File: src/rtl/sccb_pkg.sv
// Shared definitions for the SCCB configuration sequencer.
// Holds the FSM state encoding, the table marker values, the SCCB R/W bit values
// and the index-width helper used by the sequencer and the table ROM.
package sccb_pkg;

    typedef logic [3:0] state_t;

    localparam state_t StIdle   = 4'd0;
    localparam state_t StFetch  = 4'd1;
    localparam state_t StDecode = 4'd2;
    localparam state_t StWrReq  = 4'd3;
    localparam state_t StWrWait = 4'd4;
    localparam state_t StRdReq  = 4'd5;
    localparam state_t StRdWait = 4'd6;
    localparam state_t StCheck  = 4'd7;
    localparam state_t StDelay  = 4'd8;
    localparam state_t StFinish = 4'd9;
    localparam state_t StFault  = 4'd10;

    // Table entry that terminates the sequence.
    localparam logic [15:0] END_MARK   = 16'hFFFF;
    // sub_addr value that turns an entry into a wait of data*DELAY_UNIT ticks.
    localparam logic [7:0]  DELAY_MARK = 8'hFF;

    localparam logic SCCB_WR = 1'b0;
    localparam logic SCCB_RD = 1'b1;

    // Index width; a one-entry table still needs a 1-bit address.
    function automatic int unsigned idx_width(input int unsigned n);
        return (n > 1) ? $clog2(n) : 1;
    endfunction

endpackage

File: src/rtl/sccb_config_seq.sv
// Table-driven SCCB camera configuration sequencer.
// Walks a {sub_addr, data} table, issues one CoreSCCB write per entry, optionally
// reads it back and compares, retrying the write up to MAX_RETRY times, and
// reports completion or the failing entry. Every state/output update is gated by
// mid_pulse_i so the FSM runs at the SCCB bit rate.
// Ports:
//   PCLK, PRESETN       clock, asynchronous active-low reset
//   mid_pulse_i         one-PCLK strobe per SCCB bit period
//   go_i                start request (level, sampled when not busy)
//   tbl_addr_o          table index
//   tbl_data_i          table entry {sub_addr, data}
//   sccb_start_o        CoreSCCB start, held until sccb_done_i is seen
//   sccb_rw_o           0 write, 1 read
//   sccb_ip_addr_o      device address byte including R/W bit
//   sccb_sub_addr_o     register address
//   sccb_data_in_o      write data
//   sccb_done_i         CoreSCCB transaction complete
//   sccb_data_out_i     CoreSCCB read data
//   busy_o              sequence in progress
//   cfg_done_o          sticky: table completed without fault
//   cfg_error_o         sticky: verify failed after all retries
//   err_index_o         failing entry index
//   err_data_o          last read-back value of the failing entry
module sccb_config_seq
    import sccb_pkg::*;
#(
    parameter logic [6:0]  DEV_ADDR   = 7'h21,
    parameter int unsigned NUM_REGS   = 64,
    parameter bit          VERIFY     = 1'b1,
    parameter int unsigned MAX_RETRY  = 3,
    parameter int unsigned DELAY_UNIT = 300,
    parameter logic [7:0]  RESET_REG  = 8'h12,
    parameter int unsigned IDX_W      = idx_width(NUM_REGS)
) (
    input  logic             PCLK,
    input  logic             PRESETN,
    input  logic             mid_pulse_i,
    input  logic             go_i,
    output logic [IDX_W-1:0] tbl_addr_o,
    input  logic [15:0]      tbl_data_i,
    output logic             sccb_start_o,
    output logic             sccb_rw_o,
    output logic [7:0]       sccb_ip_addr_o,
    output logic [7:0]       sccb_sub_addr_o,
    output logic [7:0]       sccb_data_in_o,
    input  logic             sccb_done_i,
    input  logic [7:0]       sccb_data_out_i,
    output logic             busy_o,
    output logic             cfg_done_o,
    output logic             cfg_error_o,
    output logic [IDX_W-1:0] err_index_o,
    output logic [7:0]       err_data_o
);

    localparam int unsigned      DCNT_W    = $clog2(255 * DELAY_UNIT + 1);
    localparam logic [IDX_W-1:0] LAST_IDX  = IDX_W'(NUM_REGS - 1);
    localparam logic [3:0]       RETRY_LIM = 4'(MAX_RETRY);

    state_t             state_q, state_d;
    logic [IDX_W-1:0]   idx_q, idx_d;
    logic [7:0]         sub_q, sub_d;
    logic [7:0]         dat_q, dat_d;
    logic [7:0]         rdata_q, rdata_d;
    logic [3:0]         retry_q, retry_d;
    logic [DCNT_W-1:0]  dcnt_q, dcnt_d;
    logic               start_q, start_d;
    logic               rw_q, rw_d;
    logic [7:0]         ip_q, ip_d;
    logic               busy_q, busy_d;
    logic               done_q, done_d;
    logic               error_q, error_d;
    logic [IDX_W-1:0]   err_idx_q, err_idx_d;
    logic [7:0]         err_dat_q, err_dat_d;
    logic               advance;

    always_comb begin
        state_d   = state_q;
        idx_d     = idx_q;
        sub_d     = sub_q;
        dat_d     = dat_q;
        rdata_d   = rdata_q;
        retry_d   = retry_q;
        dcnt_d    = dcnt_q;
        start_d   = start_q;
        rw_d      = rw_q;
        ip_d      = ip_q;
        busy_d    = busy_q;
        done_d    = done_q;
        error_d   = error_q;
        err_idx_d = err_idx_q;
        err_dat_d = err_dat_q;
        advance   = 1'b0;

        case (state_q)
            StIdle, StFinish, StFault: begin
                if (go_i) begin
                    done_d    = 1'b0;
                    error_d   = 1'b0;
                    err_idx_d = '0;
                    err_dat_d = '0;
                    idx_d     = '0;
                    busy_d    = 1'b1;
                    state_d   = StFetch;
                end
            end
            // tbl_addr_o already shows idx_q; this slot lets the ROM data settle.
            StFetch: state_d = StDecode;
            StDecode: begin
                if (tbl_data_i == END_MARK) begin
                    done_d  = 1'b1;
                    busy_d  = 1'b0;
                    state_d = StFinish;
                end else if (tbl_data_i[15:8] == DELAY_MARK) begin
                    dcnt_d  = DCNT_W'(tbl_data_i[7:0]) * DCNT_W'(DELAY_UNIT);
                    state_d = StDelay;
                end else begin
                    sub_d   = tbl_data_i[15:8];
                    dat_d   = tbl_data_i[7:0];
                    retry_d = '0;
                    state_d = StWrReq;
                end
            end
            StWrReq: begin
                start_d = 1'b1;
                rw_d    = SCCB_WR;
                ip_d    = {DEV_ADDR, SCCB_WR};
                state_d = StWrWait;
            end
            StWrWait: begin
                if (sccb_done_i) begin
                    start_d = 1'b0;
                    // The soft-reset register clears itself, so reading it back is meaningless.
                    if (!VERIFY || (sub_q == RESET_REG)) begin
                        advance = 1'b1;
                    end else begin
                        state_d = StRdReq;
                    end
                end
            end
            StRdReq: begin
                start_d = 1'b1;
                rw_d    = SCCB_RD;
                ip_d    = {DEV_ADDR, SCCB_RD};
                state_d = StRdWait;
            end
            StRdWait: begin
                if (sccb_done_i) begin
                    start_d = 1'b0;
                    rdata_d = sccb_data_out_i;
                    state_d = StCheck;
                end
            end
            StCheck: begin
                if (rdata_q == dat_q) begin
                    advance = 1'b1;
                end else if (retry_q < RETRY_LIM) begin
                    retry_d = retry_q + 4'd1;
                    state_d = StWrReq;
                end else begin
                    error_d   = 1'b1;
                    err_idx_d = idx_q;
                    err_dat_d = rdata_q;
                    busy_d    = 1'b0;
                    state_d   = StFault;
                end
            end
            StDelay: begin
                if (dcnt_q == '0) begin
                    advance = 1'b1;
                end else begin
                    dcnt_d = dcnt_q - 1'b1;
                end
            end
            default: state_d = StIdle;
        endcase

        // A full table ends the sequence without wrapping the index.
        if (advance) begin
            if (idx_q == LAST_IDX) begin
                done_d  = 1'b1;
                busy_d  = 1'b0;
                state_d = StFinish;
            end else begin
                idx_d   = idx_q + 1'b1;
                state_d = StFetch;
            end
        end
    end

    always_ff @(posedge PCLK or negedge PRESETN) begin
        if (!PRESETN) begin
            state_q   <= StIdle;
            idx_q     <= '0;
            sub_q     <= '0;
            dat_q     <= '0;
            rdata_q   <= '0;
            retry_q   <= '0;
            dcnt_q    <= '0;
            start_q   <= 1'b0;
            rw_q      <= 1'b0;
            ip_q      <= '0;
            busy_q    <= 1'b0;
            done_q    <= 1'b0;
            error_q   <= 1'b0;
            err_idx_q <= '0;
            err_dat_q <= '0;
        end else if (mid_pulse_i) begin
            state_q   <= state_d;
            idx_q     <= idx_d;
            sub_q     <= sub_d;
            dat_q     <= dat_d;
            rdata_q   <= rdata_d;
            retry_q   <= retry_d;
            dcnt_q    <= dcnt_d;
            start_q   <= start_d;
            rw_q      <= rw_d;
            ip_q      <= ip_d;
            busy_q    <= busy_d;
            done_q    <= done_d;
            error_q   <= error_d;
            err_idx_q <= err_idx_d;
            err_dat_q <= err_dat_d;
        end
    end

    assign tbl_addr_o      = idx_q;
    assign sccb_start_o    = start_q;
    assign sccb_rw_o       = rw_q;
    assign sccb_ip_addr_o  = ip_q;
    assign sccb_sub_addr_o = sub_q;
    assign sccb_data_in_o  = dat_q;
    assign busy_o          = busy_q;
    assign cfg_done_o      = done_q;
    assign cfg_error_o     = error_q;
    assign err_index_o     = err_idx_q;
    assign err_data_o      = err_dat_q;

endmodule

File: config.mk
export PLATFORM = asap7
export DESIGN_NAME = sccb_config_seq
export DESIGN_NICKNAME = d
export VERILOG_FILES = /design/src/rtl/sccb_pkg.sv /design/src/rtl/sccb_config_seq.sv
export SDC_FILE = /design/constraint.sdc
export NUM_CORES = 1
export LEC_CHECK = 0
export BUFFER_PORTS_ARGS = -buffer_cell BUFx2_ASAP7_75t_R
export CORE_UTILIZATION = 35
export CORNER = BC
export CTS_CLUSTER_SIZE = 16
export DETAILED_ROUTE_END_ITERATION = 7
export RECOVER_POWER = 100
export SETUP_SLACK_MARGIN = 10.0
export SYNTH_ARGS = -nofsm -noshare
export SYNTH_HDL_FRONTEND = slang
export SYNTH_SLANG_ARGS = --single-unit
File: constraint.sdc
# times in ps, capacitances in fF
create_clock -name PCLK -period 680 [get_ports PCLK]
set_input_delay 34 -clock PCLK [delete_from_list [all_inputs] [get_ports PCLK]]
set_output_delay 34 -clock PCLK [all_outputs]
set_load 1 [all_outputs]
==> flow_summary.json, run 1 <==
{
  "status": "finished, final reports clean",
  "grt_pass1_wl_um": 2690,
  "fill_cells": 1148,
  "wire_per_inst_um": 2.01,
  "num_rows": 55,
  "drc_errors": 0,
  "yosys_most_used_dff": "DFFASRHQNx1",
  "critical_path_peak_fanout": 16,
  "grt_use_total": 0.0722,
  "ir_drop_mv": 1.91,
  "place_inst": 810,
  "cts_buffers": 9,
  "synth.most_common_cell": "INVx1",
  "relSlewSlack": 0.481,
  "syn_inst": 589,
  "period_needed_ps": 374,
  "cts_tree": "built",
  "synth_common_cells": "76 x INVx1, 75 x DFFASRHQNx1, 55 x AO21x1",
  "dp_hpwl_um": 1310,
  "pre_cts_slack_ps": 258,
  "diodes": 0,
  "ys_ff_latch": 75,
  "required_ps": 715,
  "die_width_um": 17.0,
  "end_kind": "register",
  "drive_gt1_frac": 0.321,
  "synth_area_leaders": "DFFASRHQNx1 36%, AO21x1 6.1%, XNOR2x2 5.9%, OA21x2 4.3%, INVx1 4.2%",
  "tightestPinTransition_ps": 166,
  "fmax_mhz": 2670,
  "finalSetupViolCount": 0,
  "first_pass_iters": 4,
  "arrival_ps": 409,
  "die-area_um2": 290,
  "grt_setup_unrepaired": "no",
  "cts-root-buf": "BUFx4",
  "core_um2": 223,
  "syn_to_final_growth_pct": 14.8,
  "m4_length_um": 140,
  "via_count": 5827,
  "ant_nets": 0,
  "async_flop_share": 1.00,
  "worstSetupPathType": "primary input to register",
  "synth.distinct_cells": 42,
  "fin_cells": 842,
  "yosys_warnings": 1,
  "synth-seq-area-share": 0.359,
  "clkTransAtPathRegs_ps": 17,
  "io_pins": 78,
  "drt-initial-drc-count": 176,
  "min_period_over_period": 0.550,
  "cellPowerDensity_nw_per_um2": 10600,
  "synth_area_leader_cell": "DFFASRHQNx1",
  "grt_max_degree": 47,
  "clkLatencyLatePin_ps": 49,
  "grt-ovfl-total": 0,
  "cts-resized-gates": 0,
  "syn_area_um2": 79.2,
  "initial_core_util": 0.355,
  "final_core_util": 0.407,
  "cts_buffer_depth": 2,
  "grt_pass1_vias": 5442,
  "nets": 766,
  "avgSynthCellArea_um2": 0.134,
  "wl_um": 1690,
  "port_buffers": 72,
  "wl_m3_um": 852,
  "clock_sinks": 75,
  "critPathLaunchType": "primary input",
  "hold_viol_final": 0,
  "power_leakage_nw": 47.8,
  "finalClockSkew_ps": 4.33,
  "cts-htree-levels": 3,
  "drv_slew": 0,
  "hold_path_class": "primary input to register",
  "layout_setup_ws_ps": 306,
  "timing.max_cap.violations": 0,
  "m2_length_um": 657,
  "place_congestion": 0.557,
  "chipHeight_um": 17.0,
  "fin_tns_setup_ps": 0,
  "viasPerCell": 6.92,
  "synth.top_cell.area_share": 0.359
}
==> final timing paths <==
| check | startpoint | endpoint | slack [ps] | depth (start not counted) |
|---|---|---|---|---|
| min | tbl_data_i[15] | sccb_sub_addr_o[7] | 2 | 2 |
| max | tbl_data_i[4] | dcnt_q[15] | 306 | 12 |
| max reg2reg | state_q[3] | sccb_sub_addr_o[4] | 329 | 8 |
| max in group asynchronous | PRESETN | err_data_o[3] | 559 | 3 |
| min in group asynchronous | PRESETN | sccb_ip_addr_o[1] | 7 | 2 |
| min reg2reg | err_data_o[0] | err_data_o[0] | 38 | 1 |
==> layer usage <==
metal  part of all wire  track usage  vias to the layer above
M4                0.083       0.0182                       56
M5                0.025       0.0190                        0
M1                    -            -                     2159
M2                 0.39        0.166                     3309
M6                    0            0                        0
M7                    0            0                        -
M3                 0.50        0.148                      303
==> worst max-delay path: stages <==
cell     delay (ps)
BUFx2            26
INVx1            38
FAx1             67
XNOR2x2          34
FAx1             68
AND2x2           30
MAJx2            21
AO31x2           16
AO21x1           15
AO21x1           15
XNOR2x2          20
OA211x2          18
==> layout by cell type, fill, tap and decap left out, types with 2 or more instances in the layout <==
| master | instances |
|---|---|
| BUFx2 | 89 |
| INVx1 | 78 |
| DFFASRHQNx1 | 75 |
| TIEHIx1 | 75 |
| AO21x1 | 55 |
| NOR2x1 | 36 |
| OA21x2 | 33 |
| XNOR2x2 | 29 |
| NAND2x1 | 29 |
| OAI21x1 | 27 |
| AND3x1 | 25 |
| OR3x1 | 24 |
| AND2x2 | 23 |
| AND4x1 | 17 |
| XOR2x2 | 12 |
| FAx1 | 10 |
| OA211x2 | 9 |
| BUFx4 | 9 |
| AO32x1 | 8 |
| AOI21x1 | 8 |
| AO22x1 | 6 |
| MAJx2 | 6 |
| AO21x2 | 5 |
| OAI22x1 | 5 |
| AOI22x1 | 5 |
| TIELOx1 | 5 |
| AND5x1 | 4 |
| OR2x2 | 4 |
| AND5x2 | 3 |
| NAND3x1 | 2 |
| AND4x2 | 2 |
| AO31x2 | 2 |
| BUFx8 | 2 |
| BUFx12 | 2 |
==> final cells by class <==
class / count / area [um2] / share of cell area
multi-input combinational: 394 / 43.6 / 0.479
sequential: 75 / 28.4 / 0.313
timing repair buffer: 89 / 6.49 / 0.0714
tie: 80 / 3.50 / 0.0385
inverter: 78 / 3.41 / 0.0376
tap: 110 / 3.21 / 0.0353
clock buffer: 13 / 1.74 / 0.0191
clock inverter: 3 / 0.510 / 0.00562
==> kinds of logic after synthesis <==
family,count (synthesis),synth area share
and+or+nand+nor,171,0.205
AOI/OAI and AO/OA,166,0.227
buffers and inverters,118,0.0893
DFF,75,0.359
xor gates and xnor gates,41,0.0831
adders and majority gates,16,0.0357
other,2,0.00111
==> per-stage QoR <==
| stage | total power [W] | hold WS, ps | area (um2) |
|---|---|---|---|
| 2_1_floorplan | 0.000757 | 17.1 | 82.6 |
| 3_3_place_gp | 0.000828 | 38.0 | 87.5 |
| 3_5_place_dp | 0.000833 | 38.3 | 87.5 |
| 4_1_cts | 0.000965 | 1.18 | 90.8 |
| 5_1_grt | 0.000996 | 0.574 | 90.8 |
| 6_report | 0.000959 | 2.47 | 90.8 |
==> registers in the layout, indices dropped and copies added (netlist names) <==
name,flops
state_q,4
sccb_data_in_o,8
sccb_ip_addr_o,2
sccb_sub_addr_o,8
busy_o,1
rdata_q,8
cfg_error_o,1
cfg_done_o,1
sccb_start_o,1
tbl_addr_o,6
dcnt_q,17
err_data_o,8
err_index_o,6
retry_q,4
==> where the power goes <==
| part | switching (W) | internal, W |
|---|---|---|
| logic | 0.000222 | 0.000257 |
| clock network | 0.0000649 | 0.0000679 |
| registers | 0.0000887 | 0.000259 |
| total | 0.000375 | 0.000584 |
==> what timing repair did <==
item                      4_1_cts  5_1_grt
hold endpoints to repair       15        2
hold buffers                   15        1
setup buffers                   0        0
(Power assumes the default switching activity.)
==> run 2, diff against run 1 <==
- ABC_AREA: unset -> 1
- clock period: 680 -> 370 ps (I/O delays scaled with it)
==> run 2 against run 1 <==
- core utilization rose by 0.083 points
- critical path type is now register to register
- sequential cell count did not move
- first-iteration DRC count fell by 30%
==> flow_summary.json, run 2 <==
{
  "avgSynthCellArea_um2": 0.127,
  "chipHeight_um": 17.8,
  "drt-initial-drc-count": 124,
  "async_flop_share": 1.00,
  "yosys_warnings": 1,
  "cpLargestDelayFamily": "simple AND/OR/NAND/NOR gates",
  "finalClockSkew_ps": 4.28,
  "grt_max_degree": 42,
  "critPathLaunchType": "register",
  "m4_length_um": 117,
  "synth.most_common_cell": "INVx1",
  "cts_tree": "built",
  "yosys_most_used_dff": "DFFASRHQNx1",
  "clock_sinks": 75,
  "required_ps": 404,
  "grt_pass1_wl_um": 2700,
  "reg2reg_setup_slack_ps": 42,
  "syn_inst": 687,
  "worstSetupPathType": "register to register",
  "timing.max_cap.violations": 0,
  "synth_area_leader_cell": "DFFASRHQNx1",
  "wl_um": 1650,
  "ys_ff_latch": 75,
  "grt-ovfl-total": 0,
  "core_um2": 246,
  "cts-resized-gates": 0,
  "tightestPinTransition_ps": 155,
  "port_buffers": 72,
  "cts_buffers": 9,
  "m2_length_um": 710,
  "diodes": 0,
  "min_period_over_period": 0.886,
  "cts_buffer_depth": 2,
  "largest_reg_flops": 17,
  "drc_errors": 0,
  "fmax_mhz": 3050,
  "arrival_ps": 362,
  "cts-root-buf": "BUFx4",
  "wire_per_inst_um": 1.69,
  "period_needed_ps": 328,
  "cellPowerDensity_nw_per_um2": 18400,
  "hold_path_class": "primary input to async pin",
  "syn_to_final_growth_pct": 15.6,
  "power_w": 0.00185,
  "initial_core_util": 0.353,
  "final_core_util": 0.408,
  "die_width_um": 17.8,
  "dp_hpwl_um": 1300,
  "worstPathCellList": "NAND2x2 -> NOR2x1 -> NAND3x1 -> NOR3x1 -> NAND3x2 -> NOR3x1 -> NOR2x2 -> NOR2x1 -> AOI21x1",
  "top_register": "dcnt_q",
  "end_kind": "register",
  "rr_endpoint": "dcnt_q[15]",
  "ir_drop_mv": 4.80,
  "fill_cells": 1313,
  "status": "finished, final reports clean",
  "layout.cells.most_common": "INVx1",
  "ant_nets": 0,
  "power_leakage_nw": 51.8,
  "syn_area_um2": 86.9,
  "cts-htree-levels": 3,
  "viasPerCell": 6.23,
  "clkTransAtPathRegs_ps": 21,
  "nets": 893,
  "critPathBufInv": 0,
  "synth.top_cell.area_share": 0.327,
  "rr_startpoint": "dcnt_q[0]",
  "drv_slew": 0,
  "top_layer_used": "M5",
  "place_congestion": 0.553,
  "via_count": 6071,
  "finalSetupViolCount": 0,
  "fin_tns_setup_ps": 0,
  "synth_common_cells": "112 x INVx1, 75 x DFFASRHQNx1, 73 x NOR2x1",
  "hold_viol_final": 0,
  "grt_setup_unrepaired": "no",
  "num_rows": 58,
  "clkLatencyLatePin_ps": 49,
  "synth_area_leaders": "DFFASRHQNx1 33%, NOR2x1 7.3%, AO21x1 6.6%, NAND2x1 5.9%, INVx1 5.6%",
  "io_pins": 78,
  "drive_gt1_frac": 0.274,
  "critical_path_peak_fanout": 31,
  "cpMaxStageDelayCell": "DFFASRHQNx1",
  "relSlewSlack": 0.516,
  "grt_pass1_vias": 5612,
  "synth-seq-area-share": 0.327,
  "slowest_delay_ps": 59,
  "wl_m3_um": 788,
  "ff2ff_path_depth": 9,
  "first_pass_iters": 4,
  "grt_use_total": 0.0647,
  "die-area_um2": 315,
  "synth.distinct_cells": 46,
  "layout_common_cells": "113 x INVx1, 107 x BUFx2, 75 x NOR2x1, 75 x DFFASRHQNx1, 75 x TIEHIx1"
}
==> run 2: cells by family after synthesis <==
logic type,share of synthesized area
and+or+nand+nor,0.251
AOI/OAI and AO/OA,0.228
buffers and inverters,0.0951
DFF,0.327
xor gates and xnor gates,0.0686
adders and majority gates,0.0295
other,0.00101
==> run 2: per-layer routing <==
layer	vias up	track usage
M7	-	0
M6	0	0
M5	0	0.0143
M4	47	0.0162
M3	259	0.124
M2	3352	0.162
M1	2413	-
==> run 2: worst min-delay path, cell delays in order <==
cell and delay (ps):
BUFx2 10, BUFx2 11, BUFx2 37
==> run 2: power breakdown <==
part | internal, W | leakage, nW | switching [W]
combinational | 0.000493 | 42.2 | 0.000519
clock | 0.0000734 | 1.24 | 0.000130
sequential | 0.000475 | 8.39 | 0.000155
==> run 2: timing repair <==
item	4_1_cts	5_1_grt
setup buffers	0	0
hold endpoints to repair	53	3
hold buffers	30	3
==> run 2: area by class of cell <==
class                   instances  area [um2]  area share
repair buffers                113        8.33      0.0829
tie cells                      80        3.50      0.0348
well taps                     116        3.38      0.0337
flip-flops and latches         75        28.4       0.283
inverters                     118        5.26      0.0524
clock inverters                 7        1.12      0.0112
clock buffers                   9       0.919     0.00914
multi-input cells             457        49.5       0.493
==> run 2: per-stage QoR <==
stage	area (um2)	setup slack, ps	hold slack, ps	cells
after floorplan	90.4	15.6	1.60	765
final	100	42.0	1.73	975
after global routing	100	24.6	0.00925	975
after CTS	101	57.3	0.0991	972
after detailed placement	96.7	10.5	33.3	926
after global placement	96.7	12.9	33.3	926
==> run 2: worst max path at each step <==
stage                             start          to  slack, ps  depth (start not counted)
final                         dcnt_q[0]  dcnt_q[15]         42                          9
after global routing          dcnt_q[0]  dcnt_q[15]         25                          9
after global placement    tbl_data_i[5]  dcnt_q[12]         13                         15
after floorplan           tbl_data_i[4]  dcnt_q[12]         16                         15
after detailed placement  tbl_data_i[5]  dcnt_q[12]         11                         15
after CTS                 tbl_data_i[6]  dcnt_q[15]         57                         14
==> run 3, diff against run 2 <==
- ABC_AREA: 1 -> unset
==> run 3 against run 2 <==
- wire length is 2.7% higher
- non-clock buffer count up 14
- count of clock-buffer cells in the layout up 2
- worst setup slack improved by 9.7 ps
- sequential power up 1%
- largest cell class unchanged
- cell count down 9.8%
- via count shrank 2.8%
==> flow_summary.json, run 3 (synthesized netlist as in run 1, its figures left out) <==
{
  "chipHeight_um": 17.0,
  "tightestPinTransition_ps": 146,
  "grt_pass1_wl_um": 2720,
  "drive_gt1_frac": 0.351,
  "grt_use_total": 0.0731,
  "finalSetupViolCount": 0,
  "comb_power_share": 0.511,
  "drc_errors": 0,
  "grt_pass1_vias": 5591,
  "placed_cell_area_um2": 89.0,
  "drv_slew": 0,
  "cpMostUsedCell": "NOR2x1",
  "cts-htree-levels": 3,
  "clkPwrFrac": 0.126,
  "cts_tree": "built",
  "grt_max_degree": 40,
  "hold_depth": 3,
  "m4_length_um": 156,
  "hold_path_class": "primary input to register",
  "layout_common_cells": "112 x BUFx2, 77 x INVx1, 75 x DFFASRHQNx1, 75 x TIEHIx1, 55 x AO21x1",
  "required_ps": 405,
  "clock_sinks": 75,
  "status": "finished, final reports clean",
  "ant_nets": 0,
  "layout.cells.most_common": "BUFx2",
  "wl_m3_um": 838,
  "cts_setup_buffers": 0,
  "p_sw_w": 0.000694,
  "design_area_um2": 93.2,
  "largest_reg_flops": 17,
  "dp_hpwl_um": 1320,
  "place_congestion": 0.573,
  "core_um2": 223,
  "viasPerCell": 6.72,
  "p_int_w": 0.00106,
  "io_pins": 78,
  "worstPathCellList": "INVx1 -> AND4x1 -> AND2x2 -> NOR2x1 -> OA211x2 -> OA21x2 -> NOR2x1 -> AO21x1",
  "critical_path_peak_fanout": 35,
  "clkTransAtPathRegs_ps": 19,
  "finalClockSkew_ps": 3.89,
  "cts-root-buf": "BUFx4",
  "slowest_delay_ps": 74,
  "first_pass_iters": 4,
  "end_kind": "register",
  "die_width_um": 17.0,
  "nets": 804,
  "wire_per_inst_um": 1.93,
  "via_count": 5903,
  "initial_core_util": 0.355,
  "reg2reg_setup_slack_ps": 52,
  "fmax_mhz": 3140,
  "cellPowerDensity_nw_per_um2": 18800,
  "cts_buffer_depth": 2,
  "swShare": 0.395,
  "clkLatencyLatePin_ps": 49,
  "worstSetupPathType": "register to register",
  "ff2ff_path_depth": 8,
  "top_register": "dcnt_q",
  "ir_drop_mv": 3.45,
  "hold_viol_final": 0,
  "arrival_ps": 353,
  "critPathLaunchType": "register",
  "drt-initial-drc-count": 137,
  "cts_buffers": 9,
  "period_needed_ps": 318,
  "port_buffers": 72,
  "power_leakage_nw": 49.6,
  "wl_um": 1700,
  "cpMaxStageDelayCell": "DFFASRHQNx1",
  "die-area_um2": 290,
  "grt-ovfl-total": 0,
  "num_rows": 55,
  "timing.max_cap.violations": 0,
  "m2_length_um": 650,
  "grt_setup_unrepaired": "no",
  "syn_to_final_growth_pct": 17.7,
  "fin_tns_setup_ps": 0,
  "diodes": 0,
  "relSlewSlack": 0.544,
  "seqPwrFrac": 0.363,
  "min_period_over_period": 0.860
}
==> run 3: cell count changes in the layout (fill, tap and decap cells not counted), moves of 12 or more <==
cell	previous run	this run
NOR2x1	75	36
AND4x1	5	19
XNOR2x2	12	29
NAND2x1	61	29
OR3x1	1	24
INVx1	113	77
AOI21x1	34	8
OA21x2	15	33
OAI21x1	39	27
==> run 3: worst max-delay path: cells and delay by family, from the launching register on <==
kind / cells / cell delay, ps
buf+inv: 1 / 34
simple gates: 4 / 91
compound gates: 3 / 94
flops: 1 / 74
==> run 3: routing by layer <==
metal | vias to the layer above | global-route usage | share of wire
M4 | 49 | 0.0162 | 0.092
M6 | 0 | 0 | 0
M5 | 0 | 0.0234 | 0.029
M1 | 2234 | - | -
M2 | 3284 | 0.171 | 0.38
M7 | - | 0 | 0
M3 | 336 | 0.146 | 0.49
==> run 3: power by group through the flow <==
stage                     sequential, W  clock (W)  combinational (W)
after global placement         0.000646          0           0.000884
after global routing           0.000650   0.000233           0.000939
after floorplan                0.000603          0           0.000787
final                          0.000638   0.000221           0.000896
after detailed placement       0.000648          0           0.000892
after CTS                      0.000640   0.000223           0.000902
==> run 3: final timing paths <==
kind                                from                 end
setup reg to reg              state_q[1]  sccb_sub_addr_o[1]
max in group asynchronous        PRESETN       err_data_o[4]
setup / recovery              state_q[1]  sccb_sub_addr_o[1]
hold reg to reg            err_data_o[5]       err_data_o[5]
hold / removal             tbl_data_i[0]   sccb_data_in_o[0]
min in group asynchronous        PRESETN  sccb_sub_addr_o[2]
==> run 3: timing repair <==
action,in CTS,in global routing
endpoints found under the hold margin,40,2
resized for setup,0,0
hold buffers,35,2
==> run 3: layout make-up <==
| type | instances | area [um2] |
|---|---|---|
| clock buffer | 11 | 1.39 |
| tie | 80 | 3.50 |
| clock inverter | 4 | 0.379 |
| multi-input combinational | 394 | 43.3 |
| timing repair buffer | 127 | 9.48 |
| fill | 1136 | 130 |
| inverter | 78 | 3.44 |
| tap | 110 | 3.21 |
| sequential | 75 | 28.4 |
==> run 3: stage by stage <==
| step | hold WS [ps] | cells | worst slack, ps | total power (W) | utilization |
|---|---|---|---|---|---|
| floorplan | 1.60 | 667 | 13.5 | 0.00139 | - |
| detailed placement | 35.0 | 827 | 16.9 | 0.00154 | 0.399 |
| global placement | 34.9 | 827 | 23.7 | 0.00153 | 0.399 |
| CTS | 0.268 | 877 | 59.1 | 0.00177 | 0.419 |
| global route | 1.37 | 879 | 41.7 | 0.00182 | 0.418 |
| finish | 4.04 | 879 | 51.7 | 0.00175 | 0.418 |
